<file path="config.mk">
export PLATFORM = ihp-sg13g2
export DESIGN_NAME = i2c_pad_filter
export DESIGN_NICKNAME = d
export VERILOG_FILES = /design/src/rtl/i2c_pad_filter.sv
export SDC_FILE = /design/constraint.sdc
export NUM_CORES = 1
export LEC_CHECK = 0
export BUFFER_PORTS_ARGS = -buffer_cell sg13g2_buf_4
export CAP_MARGIN = 30
export CORE_AREA = 22 22 85 88
export DETAILED_ROUTE_END_ITERATION = 10
export DIE_AREA = 0 0 107 110
export HOLD_SLACK_MARGIN = 0.12
export PLACE_DENSITY = 0.71
export SYNTH_ARGS = -nofsm -noshare
export SYNTH_HDL_FRONTEND = slang
export SYNTH_SLANG_ARGS = --single-unit
</file>
<file path="constraint.sdc">
create_clock -name io_clock -period 3.6 [get_ports io_clock]
set_input_delay 0.36 -clock io_clock [delete_from_list [all_inputs] [get_ports io_clock]]
set_output_delay 0.36 -clock io_clock [all_outputs]
set_load 0.02 [all_outputs]
</file>
<file path="src/rtl/i2c_pad_filter.sv">
// I2C pad input filter: 2-flop synchronizers, per-line stability filter, glitch counter.
// Define I2C_PAD_FILTER_COND_DETECT_EN to build START/STOP detection and the bus-busy FSM.
module i2c_pad_filter #(
  parameter int FILTER_CYCLES = 3
) (
  input  logic       io_clock,
  input  logic       io_reset_n,
  input  logic       io_scl_pad,
  input  logic       io_sda_pad,
  input  logic       io_stats_clear,
  output logic       io_scl_read,
  output logic       io_sda_read,
  output logic       io_start,
  output logic       io_stop,
  output logic       io_busy,
  output logic [7:0] io_glitch_count
);

  localparam logic [3:0] LP_FC = 4'(FILTER_CYCLES);

  // Bit 0 carries SCL, bit 1 carries SDA throughout.
  logic [1:0]      w_pad;
  logic [1:0]      r_sync_p0;
  logic [1:0]      r_sync_p1;
  logic [1:0]      r_filt_p2;
  logic [1:0][3:0] r_cnt;
  logic [1:0]      w_glitch;
  logic [1:0]      w_glitch_inc;
  logic [7:0]      r_glitch_count;

  function automatic logic [7:0] sat_add(input logic [7:0] a, input logic [1:0] b);
    logic [8:0] s;
    s = {1'b0, a} + {7'd0, b};
    return s[8] ? 8'hFF : s[7:0];
  endfunction

  assign w_pad = {io_sda_pad, io_scl_pad};

  always_comb begin
    w_glitch = '0;
    for (int i = 0; i < 2; i++) begin
      w_glitch[i] = (r_sync_p1[i] == r_filt_p2[i]) && (r_cnt[i] != 4'd0);
    end
    w_glitch_inc = {1'b0, w_glitch[0]} + {1'b0, w_glitch[1]};
  end

  // p0/p1: synchronizer; p2: filtered level, updated after FILTER_CYCLES stable cycles
  always_ff @(posedge io_clock or negedge io_reset_n) begin
    if (!io_reset_n) begin
      r_sync_p0 <= 2'b11;
      r_sync_p1 <= 2'b11;
      r_filt_p2 <= 2'b11;
      r_cnt     <= '0;
    end else begin
      r_sync_p0 <= w_pad;
      r_sync_p1 <= r_sync_p0;
      for (int i = 0; i < 2; i++) begin
        if (r_sync_p1[i] != r_filt_p2[i]) begin
          if (r_cnt[i] + 4'd1 == LP_FC) begin
            r_filt_p2[i] <= r_sync_p1[i];
            r_cnt[i]     <= 4'd0;
          end else begin
            r_cnt[i] <= r_cnt[i] + 4'd1;
          end
        end else begin
          r_cnt[i] <= 4'd0;
        end
      end
    end
  end

  // Clear takes priority over any increment landing in the same cycle.
  always_ff @(posedge io_clock or negedge io_reset_n) begin
    if (!io_reset_n) begin
      r_glitch_count <= 8'd0;
    end else if (io_stats_clear) begin
      r_glitch_count <= 8'd0;
    end else begin
      r_glitch_count <= sat_add(r_glitch_count, w_glitch_inc);
    end
  end

  assign io_scl_read     = r_filt_p2[0];
  assign io_sda_read     = r_filt_p2[1];
  assign io_glitch_count = r_glitch_count;

`ifdef I2C_PAD_FILTER_COND_DETECT_EN
  typedef enum logic {ST_IDLE, ST_BUSY} state_t;

  state_t     r_state;
  logic [1:0] r_filt_q;
  logic       r_start;
  logic       r_stop;
  logic       w_scl_hi;
  logic       w_start_cond;
  logic       w_stop_cond;

  // Simultaneous SCL/SDA edges never qualify since SCL must be high in both cycles.
  assign w_scl_hi     = r_filt_p2[0] & r_filt_q[0];
  assign w_start_cond = w_scl_hi & r_filt_q[1] & ~r_filt_p2[1];
  assign w_stop_cond  = w_scl_hi & ~r_filt_q[1] & r_filt_p2[1];

  always_ff @(posedge io_clock or negedge io_reset_n) begin
    if (!io_reset_n) begin
      r_state  <= ST_IDLE;
      r_filt_q <= 2'b11;
      r_start  <= 1'b0;
      r_stop   <= 1'b0;
    end else begin
      r_filt_q <= r_filt_p2;
      r_start  <= w_start_cond;
      r_stop   <= w_stop_cond;
      case (r_state)
        ST_IDLE: if (w_start_cond) r_state <= ST_BUSY;
        ST_BUSY: if (w_stop_cond)  r_state <= ST_IDLE;
        default: r_state <= ST_IDLE;
      endcase
    end
  end

  assign io_start = r_start;
  assign io_stop  = r_stop;
  assign io_busy  = (r_state == ST_BUSY);
`else
  assign io_start = 1'b0;
  assign io_stop  = 1'b0;
  assign io_busy  = 1'b0;
`endif

endmodule

</file>
* Word-level counts from Yosys, hierarchy flattened
Cells that the tools add are included.
Operators by class: $add $sub $neg 4, equality and inequality tests 6, reductions and logical operators 6, mux-type cells 6
Operators by type and width (number):
- $mux 4 | 4
- $mux 8 | 2
- $add 8x2->9 | 1
- $add 4x1->4 const B | 2
- $eq 4x2->1 const B | 2
- $reduce_bool 4->1 | 2
- $reduce_and 2->1 | 2
- $add 1x1->2 | 1
- $eq 1x1->1 | 2
- $logic_and 1x1->1 | 2
- $ne 1x1->1 | 2
Storage, ports and cells: logic and storage cells 29, register bits after elaboration 22, output and inout port bits 13

* Depth between registers and ports, before layout
Gate-level depths: netlist of the first run.
depth in word-level cells 6, gate-level depth with buffers 6, gate-level depth less buffers 5

* Least setup slack after synthesis of the first run
Ideal clock, no wire load.
path kind reg2reg, start point reg r_filt_p2[0], end point reg r_glitch_count[3], in the netlist io_glitch_count[3], cell stages (with the launch flop) 7, buffers on the path 1, required time 3.462 ns, period minus slack after synthesis 1.190 ns, arrival time 1.052 ns, slack 2.410 ns, cells stage by stage dfrbpq_1 xnor2_1 a22oi_1 o21ai_1 buf_8 nand3_1 a221oi_1
Between the ends: longest elaborated chain between the ends 6
Ends and longest elaborated chain:
- start, declared | RTL line 25 | logic [1:0] r_filt_p2;
- start signal, assigned by index | RTL line 60 | r_filt_p2[i] <= r_sync_p1[i];
- $eq 1x1->1 | RTL line 42 | w_glitch[i] = (r_sync_p1[i] == r_filt_p2[i]) && (r_cnt[i] != 4'd0);
- $logic_and 1x1->1 | RTL line 42
- $add 1x1->2 | RTL line 44 | w_glitch_inc = {1'b0, w_glitch[0]} + {1'b0, w_glitch[1]};
- $add 8x2->9 | RTL line 33 | s = {1'b0, a} + {7'd0, b};
- $mux 8 | RTL line 34 | return s[8] ? 8'hFF : s[7:0];
- $mux 8 | RTL line 76 | end else if (io_stats_clear) begin
- end signal, assigned | RTL line 79 | r_glitch_count <= sat_add(r_glitch_count, w_glitch_inc);
- end, declared | RTL line 29 | logic [7:0] r_glitch_count;
No other way between the ends. A chain may end at the register's enable or synchronous reset.

* Final worst setup path of the first run
start point reg r_filt_p2[0], end point reg r_glitch_count[5], in the netlist io_glitch_count[5]
The elaborated chain is that of the path after synthesis.

==> results of run 1 <==
-- sequential cells by signal (all words and copies together), names as in the netlist --
register and flops:
r_cnt 8, io_glitch_count 8, r_sync_p1 2, r_sync_p0 2, r_filt_p2 2
-- final cells by class --
cell class / count / area (sq um)
Fill cell: 228 / 1898
Sequential cell: 22 / 1078
Multi-Input combinational cell: 69 / 705.8
Timing Repair Buffer: 18 / 232.2
Inverter: 9 / 48.99
Clock buffer: 5 / 45.36
Tie cell: 3 / 21.77
Clock inverter: 2 / 10.89
-- synth_stat cells --
cell type / instances / share of area, %
a21oi_1: 9 / 4.3
a221oi_1: 3 / 2.3
a22oi_1: 1 / 0.58
and2_1: 2 / 0.96
and3_1: 1 / 0.67
and3_2: 1 / 0.67
and4_1: 3 / 2.3
buf_1: 3 / 1.2
buf_8: 1 / 1.3
dfrbpq_1: 22 / 57
inv_1: 9 / 2.6
mux2_1: 2 / 1.9
nand2_1: 8 / 3.1
nand2b_1: 3 / 1.4
nand3_1: 6 / 2.9
nand4_1: 1 / 0.58
nor2_1: 9 / 3.5
nor2b_1: 2 / 0.96
nor3_1: 7 / 3.4
o21ai_1: 2 / 0.96
or4_1: 2 / 1.5
tielo: 1 / 0.38
xnor2_1: 3 / 2.3
xor2_1: 4 / 3.1
-- per-stage QoR --
| stage | area (sq um) | instances | power, W |
|---|---|---|---|
| global placement | 2087 | 121 | 0.0005978 |
| floorplan | 1900 | 107 | 0.0005558 |
| detailed placement | 2087 | 121 | 0.0006074 |
| CTS | 2143 | 128 | 0.0006845 |
| finish | 2143 | 128 | 0.0006790 |
| global route | 2143 | 128 | 0.0007139 |
-- worst max-delay path, stage by stage (launching register included) --
cell,delay [ns]
dfrbpq_1,0.21
xnor2_1,0.25
a22oi_1,0.16
o21ai_1,0.26
buf_1,0.21
nand3_1,0.12
a221oi_1,0.15
-- routing by layer --
| layer | up-vias | track usage, % | routed length, microns |
|---|---|---|---|
| Metal1 | 418 | - | - |
| Metal2 | 348 | 10.17 | 1543 |
| Metal3 | 27 | 5.764 | 1241 |
| Metal4 | 0 | 0 | 115 |
| Metal5 | - | 0 | 0 |
-- how the worst max path moves through the flow --
| stage | start | end | slack (ns) | cells past startpoint |
|---|---|---|---|---|
| after floorplan | r_filt_p2[0] | io_glitch_count[3] | 2.41 | 6 |
| after global placement | r_filt_p2[0] | io_glitch_count[5] | 2.23 | 6 |
| after detailed placement | r_filt_p2[0] | io_glitch_count[5] | 2.14 | 6 |
| after CTS | r_filt_p2[0] | io_glitch_count[5] | 2.12 | 6 |
| after global routing | r_filt_p2[0] | io_glitch_count[5] | 2.00 | 6 |
| final | r_filt_p2[0] | io_glitch_count[5] | 2.10 | 6 |
-- power by group through the flow --
stage               clock network, W  registers (W)  logic, W
floorplan                          0       0.000431  0.000125
global placement                   0       0.000432  0.000166
detailed placement                 0       0.000435  0.000172
CTS                        0.0000818       0.000429  0.000174
global route               0.0000909       0.000434  0.000189
finish                     0.0000777       0.000429  0.000172
-- logic make-up after synthesis --
family / after synthesis
mux: 2
other cells: 1
simple gates: 45
flops: 22
buf+inv: 13
compound gates: 15
xor+xnor: 7
==> metrics.md, run 1 <==
| Metric | Value |
|---|---|
| Run status | `finished, final reports clean` |
| Multiplexer area fraction after synthesis | `1.925%` |
| Crit path kind | `register to register` |
| Fraction of final layout cells sized beyond drive strength 1 | `15.63%` |
| Worst Path Required | `3.66 ns` |
| Number of storage elements in the synthesis netlist | `22` |
| Final critical-path setup slack | `2.099 ns` |
| Type of destination of the critical path | `register` |
| Clock Latency Late Sink | `0.19 ns` |
| Final-layout worst hold slack | `0.2011 ns` |
| # H-tree levels | `2` |
| Cell Area, Synth | `1885 sq um` |
| First-pass GRT wire length | `4.910 mm` |
| 1st-iter DRT viols | `30` |
| TAP cells | `0` |
| Post-synthesis cell count | `105` |
| Hold_buf cts | `0` |
| Sequential area share after synthesis | `57.17%` |
| Global route total overflow | `0` |
| Die X | `107 microns` |
| Flop2flop setup slack | `2.10 ns` |
| Final antenna-violating net count | `0` |
| Static power due to leakage | `129.4 nW` |
| Clock tree root buffer cell | `buf_2` |
| Endpoints failing hold | `0` |
| R2r startpoint | `r_filt_p2[0]` |
| Largest net degree at the start of global routing | `9` |
| Sw Ratio | `25.85%` |
| Starting density of the core | `46.65%` |
| Share of the clock period used by the worst path | `41.70%` |
| Gr usage total | `3.864%` |
| Power density over the cells | `316.9 nW/um^2` |
| Slew headroom | `88.77%` |
| Switching Power | `0.0001755 W` |
| Number of vias after detailed routing | `793` |
| Largest fanout of any net on the critical path | `8` |
| WL final | `2.900 mm` |
| Number of vias per cell | `6.195` |
| HPWL after DPL | `2.281 mm` |
| Floorplan core area | `4041 sq um` |
| Part of the total power dissipated in the clock network | `11.4%` |
| VDD IR-drop max | `2.492 mV` |
| CTS clk-pin slew, worst paths | `0.06 ns` |
| Setup tns final | `0 ns` |
| Sinks on the clock net | `22` |
| Commonest non-fill, non-tap cell in the layout | `dfrbpq_1` |
| Maximum clock insertion buffer count | `2` |
| Basic-gate share of the synthesized area counting and, or, nand and nor cells | `21.94%` |
| Highest Clock Rate | `0.6662 GHz` |
| Area share of xor/xnor cells in the synthesized design | `5.390%` |
| Startpoint kind of the worst setup timing path | `register` |
| TritonCTS buffer count | `5` |
| Post-layout min period | `1.501 ns` |
| Area grow syn2layout | `13.67%` |
| Via count of the first global-routing pass | `789` |
| # DRC | `0` |
| Depth of the worst register-to-register path | `6` |
| Die area | `11,770 sq um` |
| Total setup buffers inserted after CTS | `0` |
| Arrival @ worst endpoint | `1.56 ns` |
| Final Util | `53.03%` |
| Setup Skew | `0.003467 ns` |
| Critical hold path startpoint | `r_sync_p0[0]` |
| Fraction of the mapped netlist area in compound gates | `8.179%` |
| Number of setup violations in the final report | `0` |
| Pins over their fanout limit | `0` |
| Sequential share of power | `63.2%` |
| Destination of the worst register-to-register timing path | `io_glitch_count[5]` |
| Total internal power | `0.0005033 W` |
| Part of the power in combinational logic | `25.4%` |
| Post-Place Setup Slack | `2.141 ns` |
| Post-layout nets | `133` |
| Number of port buffers | `14` |
| Cell row count | `17` |
| CTS resizes | `0` |
| Total of max-cap violations | `0` |
| Highest-count cells in the layout ignoring fill and taps | `dfrbpq_1, buf_4, inv_1` |
| Initial antenna violation count | `0` |
| First-pass iteration count of the detailed router | `4` |
| RSZ-0062 raised after global routing | `false` |
| Number of cells on the worst hold path | `0` |
| Number of distinct library cells after synthesis | `24` |
| Hold path endpoint | `r_sync_p1[0]` |
| Type of the most critical hold path | `register to register` |
| Global placement routability congestion | `0.4881` |
| Number of diodes | `0` |
| Total count of max-transition violations in the final report | `0` |
| Clock tree from TritonCTS | `built` |
| Transition time of the tightest slew-check pin | `0.2815 ns` |
| Avg Synthesized Cell Area | `17.95 sq um` |
| Number of placed I/O pins | `18` |
| Per-cell routed wire length | `22.66 microns` |
| Number of synthesis warnings | `1` |
| Dominant combinational cell family by area after synthesis | `simple AND/OR/NAND/NOR gates` |
| Vert. Die Dim | `110 microns` |
No activity file was read; power rests on OpenSTA's default activity.
==> run 2: changes to the inputs <==
ABC_AREA = 1   (was default)
clock period = 1.3 ns   (was 3.6 ns; I/O delays follow)
==> run 2 against run 1 <==
- worst hold slack got worse by 0.0079 ns
- wire length fell by 3.1%
- utilization up 1.9 points
- largest cell class unchanged
- critical path type unchanged
==> metrics.md, run 2 <==
| Metric | Value |
|---|---|
| Highest-count cells in the layout ignoring fill and taps | `dfrbpq_1, inv_1, nor2_1, buf_4` |
| Sw Ratio | `24.24% (-1.6 points)` |
| Post-layout nets | `146 (+9.8%)` |
| WL final | `2.811 mm (-3.1%)` |
| Number of synthesis warnings | `1 (unchanged)` |
| Cell type with the largest total area after synthesis | `dfrbpq_1` |
| Cell types with the highest counts after synthesis | `dfrbpq_1, inv_1, nor2_1, nand2_1, a21oi_1` |
| Highest Clock Rate | `0.8075 GHz (+21%)` |
| Static power due to leakage | `126.4 nW (-2.3%)` |
| Clock tree root buffer cell | `buf_2` |
| Total count of max-transition violations in the final report | `0 (unchanged)` |
| Post-synthesis cell count | `104 (-0.95%)` |
| Detail Route Metal4 WL | `26 microns (-77%)` |
| Startpoint kind of the worst setup timing path | `register` |
| Arrival @ worst endpoint | `1.32 ns (-0.24 ns)` |
| Slew headroom | `91.72% (+2.9 points)` |
| Power density over the cells | `812.2 nW/um^2 (+160%)` |
| Number of cells on the worst hold path | `0 (unchanged)` |
| Post-layout min period | `1.238 ns (-0.2628 ns)` |
| Cell row count | `17 (unchanged)` |
| Die X | `107 microns (unchanged)` |
| Design Area, Final | `2221 sq um (+3.6%)` |
| Avg Synthesized Cell Area | `17.15 sq um (-4.5%)` |
| Number of distinct library cells after synthesis | `20 (-17%)` |
| 1st-iter DRT viols | `9 (-70%)` |
| Number of diodes | `0 (unchanged)` |
| Floorplan core area | `4041 sq um (unchanged)` |
| Maximum clock insertion buffer count | `2 (unchanged)` |
| Wl on Metal2 | `1.650 mm (+6.9%)` |
| Most used standard cell by instance count after synthesis | `dfrbpq_1` |
| Critical hold path startpoint | `r_sync_p0[0]` |
| Area grow syn2layout | `24.52%` |
| RSZ-0062 raised after global routing | `true` |
| Clock Latency Late Sink | `0.20 ns (about the same)` |
| Gr usage total | `3.666% (-0.20 points)` |
| Total of max-cap violations | `0 (unchanged)` |
| Number of storage elements in the synthesis netlist | `22 (unchanged)` |
| Die area | `11,770 sq um (unchanged)` |
| Commonest non-fill, non-tap cell in the layout | `dfrbpq_1` |
| DP Area | `2016 sq um (-3.4%)` |
| First-pass iteration count of the detailed router | `4 (unchanged)` |
| Endpoints failing hold | `0 (unchanged)` |
| Setup Skew | `0.005720 ns (+0.002253 ns)` |
| Largest fanout of any net on the critical path | `3 (-5)` |
| Part of the total power dissipated in the clock network | `12.3% (+0.9 points)` |
| Largest cells by area after synthesis | `dfrbpq_1, nor2_1, nand2_1` |
| Sinks on the clock net | `22 (unchanged)` |
| Initial antenna violation count | `0 (unchanged)` |
| Final antenna-violating net count | `0 (unchanged)` |
| Vert. Die Dim | `110 microns (unchanged)` |
| Post-route total power | `0.001804 W (+170%)` |
| Worst Path Required | `1.38 ns (-2.28 ns)` |
| Transition time of the tightest slew-check pin | `0.2076 ns (-0.07385 ns)` |
| Pins over their fanout limit | `0 (unchanged)` |
| Crit path kind | `register to register` |
| Number of setup violations in the final report | `0 (unchanged)` |
| Number of port buffers | `14 (unchanged)` |
| Switching Power | `0.0004372 W (+150%)` |
| # DRC | `0 (unchanged)` |
| Total internal power | `0.001367 W (+170%)` |
| Run status | `finished, final reports clean` |
| Share of the clock period used by the worst path | `95.26% (+54 points)` |
| Type of destination of the critical path | `register` |
| Top-area cell type share of the netlist area | `60.43% (+3.3 points)` |
| Hold path endpoint | `r_sync_p1[0]` |
| Per-cell routed wire length | `19.94 microns (-12%)` |
| Flop2flop setup slack | `0.06 ns (-2.04 ns)` |
| TAP cells | `0 (unchanged)` |
| Number of vias after detailed routing | `741 (-6.6%)` |
| Number of vias per cell | `5.255 (-15%)` |
| Setup tns final | `0 ns (unchanged)` |
| Metal3 WL post-DR | `1.134 mm (-8.6%)` |
| Destination of the worst register-to-register timing path | `io_glitch_count[4]` |
| Type of the most critical hold path | `register to register` |
| Sequential area share after synthesis | `60.43% (+3.3 points)` |
| First-pass GRT wire length | `4.507 mm (-8.2%)` |
| VDD IR-drop max | `7.413 mV (+200%)` |
| Cell Area, Synth | `1784 sq um (-5.4%)` |
| Largest net degree at the start of global routing | `9 (unchanged)` |
| Fraction of final layout cells sized beyond drive strength 1 | `24.11% (+8.5 points)` |
| Starting density of the core | `44.14% (-2.5 points)` |
| CTS clk-pin slew, worst paths | `0.07 ns (about the same)` |
| Sequential share of power | `62.8% (-0.4 points)` |
| Global route total overflow | `0 (unchanged)` |
| R2r startpoint | `r_sync_p1[0]` |
| Number of placed I/O pins | `18 (unchanged)` |
| HPWL after DPL | `2.098 mm (-8.0%)` |
| Part of the power in combinational logic | `24.9% (-0.5 points)` |
| TritonCTS buffer count | `5 (unchanged)` |
| Layout fillers | `221 (-3.1%)` |
| Depth of the worst register-to-register path | `10 (+4)` |
| # H-tree levels | `2 (unchanged)` |
| Top flip-flop cell by instance count after synthesis | `dfrbpq_1` |
| Clock tree from TritonCTS | `built` |
| Via count of the first global-routing pass | `737 (-6.6%)` |
| Global placement routability congestion | `0.5045 (+3.4%)` |
-- run 2: changes by cell type in the layout (fill, tap and decap cells not counted), sizes merged, moves of 4 or more --
| cell | previous run | this run |
|---|---|---|
| buf | 23 | 32 |
| nor2 | 9 | 15 |
| inv | 11 | 16 |
| nand2 | 8 | 13 |
| dlygate4sd3 | 0 | 4 |
| nand3 | 6 | 2 |
-- run 2: how the worst max path moves through the flow --
| stage | to | slack, ns | startpoint | depth (start not counted) |
|---|---|---|---|---|
| after floorplan | io_glitch_count[0] | 0.05 | r_filt_p2[0] | 9 |
| after global placement | io_glitch_count[3] | 0.03 | r_filt_p2[1] | 8 |
| after detailed placement | io_glitch_count[4] | -0.004 | r_filt_p2[1] | 8 |
| after CTS | io_glitch_count[3] | 0.04 | r_filt_p2[1] | 9 |
| after global routing | io_glitch_count[3] | -0.05 | r_sync_p1[0] | 10 |
| final | io_glitch_count[4] | 0.06 | r_sync_p1[0] | 10 |
-- run 2: worst max-delay path: stages, from the launching register on --
cell and delay [ns]:
dfrbpq_2 0.21, xnor2_1 0.11, nand2_2 0.08, nor2_2 0.07, a21oi_2 0.05, nor3_2 0.09, nand3_1 0.13, nor2b_2 0.08
nand3_1 0.11, buf_2 0.12, a21oi_2 0.07
-- run 2: final cells by class --
class | instances | area [sq um] | share of cell area, %
Sequential cell | 22 | 1083 | 48.77
Multi-Input combinational cell | 64 | 616.9 | 27.78
Timing Repair Buffer | 31 | 366.5 | 16.50
Inverter | 14 | 76.20 | 3.431
Clock buffer | 5 | 45.36 | 2.042
Tie cell | 3 | 21.77 | 0.9804
Clock inverter | 2 | 10.89 | 0.4902
-- run 2: routing by layer --
layer | track usage, % | part of all wire [%]
Metal5 | 0 | 0
Metal2 | 10.01 | 59
Metal3 | 5.191 | 40
Metal4 | 0 | 0.92
-- run 2: cells by family after synthesis --
kind of cell    Yosys count  synth area share, %
compound gates           15                8.240
xor+xnor                  7                5.697
buf+inv                  17                5.493
flops                    22                60.43
other cells               1               0.4069
simple gates             42                19.74
-- run 2: per-stage QoR --
step / cells / hold WS, ns / setup slack, ns / util, %
2_1_floorplan: 106 / 0.1808 / 0.05074 / -
3_3_place_gp: 122 / 0.1852 / 0.02552 / 49.89
3_5_place_dp: 122 / 0.1842 / -0.003810 / 49.89
4_1_cts: 134 / 0.1313 / 0.03683 / 52.90
5_1_grt: 141 / 0.2068 / -0.05187 / 54.96
6_report: 141 / 0.1931 / 0.06164 / 54.96
-- run 2: timing repair --
action / CTS / global route
pin swaps: 0 / 2
gates resized for setup: 0 / 7
setup endpoints to repair: 6 / 7
setup buffers: 2 / 6
hold buffers: 3 / 1
endpoints found under the hold margin: 9 / 1
-- run 2: power groups by stage --
stage | sequential (W) | combinational [W] | clock [W]
finish | 0.00113 | 0.000450 | 0.000222
global route | 0.00114 | 0.000505 | 0.000252
CTS | 0.00113 | 0.000430 | 0.000230
detailed placement | 0.00115 | 0.000421 | 0
global placement | 0.00114 | 0.000413 | 0
floorplan | 0.00115 | 0.000276 | 0
==> run 3: changes to the inputs <==
PLACE_DENSITY = 0.69   (was 0.71)
clock period = 1.6 ns   (was 1.3 ns; I/O delays follow)
==> run 3 against run 2 <==
- utilization is 2.5 points lower
- count of clock-buffer cells in the layout is the same
- setup slack better by 0.14 ns
- first-iteration DRC count is 110% higher
==> metrics.md, run 3 (same netlist as run 2, synthesis figures left out) <==
| Metric | Value |
|---|---|
| Number of vias per cell | `5.313 (+1.1%)` |
| Share of the clock period used by the worst path | `87.26% (-8.0 points)` |
| Gr usage total | `3.522% (-0.14 points)` |
| Design Area, Final | `2121 sq um (-4.5%)` |
| Crit path kind | `register to register` |
| Sinks on the clock net | `22 (unchanged)` |
| RSZ-0062 raised after global routing | `false` |
| Floorplan core area | `4041 sq um (unchanged)` |
| Global placement routability congestion | `0.5003 (-0.83%)` |
| 1st-iter DRT viols | `19 (+10)` |
| Destination of the worst register-to-register timing path | `io_glitch_count[1]` |
| # H-tree levels | `2 (unchanged)` |
| Highest Clock Rate | `0.7163 GHz (-11%)` |
| Clock tree root buffer cell | `buf_2` |
| Endpoints failing hold | `0 (unchanged)` |
| # DRC | `0 (unchanged)` |
| Type of the most critical hold path | `primary input to async pin` |
| Total count of max-transition violations in the final report | `0 (unchanged)` |
| Number of setup violations in the final report | `0 (unchanged)` |
| Setup tns final | `0 ns (unchanged)` |
| Metal3 WL post-DR | `1.064 mm (-6.2%)` |
| Static power due to leakage | `129.3 nW (+2.3%)` |
| Launch point of the critical path | `r_filt_p2[0]` |
| Total of max-cap violations | `0 (unchanged)` |
| Pins over their fanout limit | `0 (unchanged)` |
| TAP cells | `0 (unchanged)` |
| Run status | `finished, final reports clean` |
| First-pass iteration count of the detailed router | `2 (-2)` |
| TritonCTS buffer count | `5 (unchanged)` |
| Detail Route Metal4 WL | `5 microns (-81%)` |
| Highest routing layer actually used | `Metal4` |
| Post-layout min period | `1.396 ns (+0.1578 ns)` |
| CTS clk-pin slew, worst paths | `0.06 ns (about the same)` |
| First-pass GRT wire length | `4.291 mm (-4.8%)` |
| Global route total overflow | `0 (unchanged)` |
| Highest-count cells in the layout ignoring fill and taps | `dfrbpq_1, inv_1, buf_4` |
| Transition time of the tightest slew-check pin | `0.1747 ns (-0.03289 ns)` |
| Wl on Metal2 | `1.500 mm (-9.1%)` |
| Power density over the cells | `673.4 nW/um^2 (-17%)` |
| Number of diodes | `0 (unchanged)` |
| Worst Path Required | `1.67 ns (+0.29 ns)` |
| Flop2flop setup slack | `0.20 ns (+0.14 ns)` |
| Final antenna-violating net count | `0 (unchanged)` |
| Layout fillers | `238 (+7.7%)` |
| Startpoint kind of the worst setup timing path | `register` |
| Die area | `11,770 sq um (unchanged)` |
| Largest net degree at the start of global routing | `9 (unchanged)` |
| Maximum clock insertion buffer count | `2 (unchanged)` |
| Type of destination of the critical path | `register` |
| Via count of the first global-routing pass | `709 (-3.8%)` |
| Number of vias after detailed routing | `696 (-6.1%)` |
| Initial antenna violation count | `0 (unchanged)` |
| Clock Latency Late Sink | `0.19 ns (about the same)` |
| R2r startpoint | `r_filt_p2[0]` |
| Largest fanout of any net on the critical path | `5 (+2)` |
| Endpoint of the most critical setup path | `io_glitch_count[1]` |
| Per-cell routed wire length | `19.63 microns (-1.6%)` |
| Vert. Die Dim | `110 microns (unchanged)` |
| CTS resizes | `0 (unchanged)` |
| Cell row count | `17 (unchanged)` |
| Die X | `107 microns (unchanged)` |
| HPWL after DPL | `2.029 mm (-3.3%)` |
| VDD IR-drop max | `4.347 mV (-41%)` |
| Depth of the worst register-to-register path | `10 (unchanged)` |
| WL final | `2.571 mm (-8.5%)` |
| DP Area | `2001 sq um (-0.72%)` |
| Arrival @ worst endpoint | `1.47 ns (+0.15 ns)` |
| Setup Skew | `0.007043 ns (+0.001324 ns)` |
| Fraction of final layout cells sized beyond drive strength 1 | `20.61% (-3.5 points)` |
| Commonest non-fill, non-tap cell in the layout | `dfrbpq_1` |
| Number of port buffers | `14 (unchanged)` |
| Slew headroom | `93.03% (+1.3 points)` |
| Area grow syn2layout | `18.92%` |
| Clock tree from TritonCTS | `built` |
| Post-layout nets | `136 (-6.8%)` |
| Starting density of the core | `44.14% (unchanged)` |
| Number of placed I/O pins | `18 (unchanged)` |
## run 3: cell count changes in the layout (fill, tap and decap cells not counted), sizes merged
cell | before | now
dlygate4sd3 | 4 | 3
buf | 32 | 23
## run 3: worst min-delay path by stage
stage / from / endpoint / slack (ns)
after floorplan: r_sync_p0[0] / r_sync_p1[0] / 0.18
after global placement: r_sync_p0[1] / r_sync_p1[1] / 0.19
after detailed placement: r_sync_p0[1] / r_sync_p1[1] / 0.19
after CTS: io_reset_n / io_glitch_count[2] / 0.17
after global routing: io_reset_n / io_glitch_count[2] / 0.15
final: io_reset_n / io_glitch_count[2] / 0.17
## run 3: metal layers
layer | vias to the layer above | track usage, %
Metal1 | 391 | -
Metal2 | 303 | 9.028
Metal3 | 2 | 5.446
Metal4 | 0 | 0
Metal5 | - | 0
## run 3: through the flow
stage	util (%)	power, W	hold WS (ns)	setup slack, ns	cells
CTS	52.13	0.001442	0.1659	0.1485	130
global route	52.49	0.001508	0.1524	0.06705	131
finish	52.49	0.001428	0.1706	0.2039	131
detailed placement	49.53	0.001266	0.1871	0.1753	120
global placement	49.53	0.001259	0.1864	0.2288	120
floorplan	-	0.001155	0.1836	0.3507	106
## run 3: area by class of cell
| class | count | area, sq um | area share [%] |
|---|---|---|---|
| Timing Repair Buffer | 21 | 288.5 | 13.60 |
| Tie cell | 3 | 21.77 | 1.027 |
| Inverter | 14 | 76.20 | 3.593 |
| Multi-Input combinational cell | 64 | 600.6 | 28.31 |
| Clock buffer | 5 | 45.36 | 2.139 |
| Sequential cell | 22 | 1078 | 50.81 |
| Clock inverter | 2 | 10.89 | 0.5133 |
## run 3: worst max-delay path: stages (launching register included)
cell      delay [ns]
dfrbpq_1        0.20
xnor2_1         0.16
nand2_2         0.09
nor2_2          0.08
a21oi_2         0.05
nor3_2          0.13
nand3_1         0.17
nor2b_2         0.10
nand3_1         0.11
buf_4           0.11
a21oi_1         0.07
## run 3: power breakdown
group / switching (W) / total [W] / internal, W
combinational: 0.000191 / 0.000339 / 0.000148
sequential: 0.0000393 / 0.000913 / 0.000874
clock: 0.000110 / 0.000176 / 0.0000661
total: 0.000340 / 0.00143 / 0.00109
## run 3: timing repair
item / in CTS / in global routing
hold endpoints to repair: 8 / 0
hold buffers: 3 / 0
setup buffers: 0 / 1
setup endpoints to repair: 0 / 3
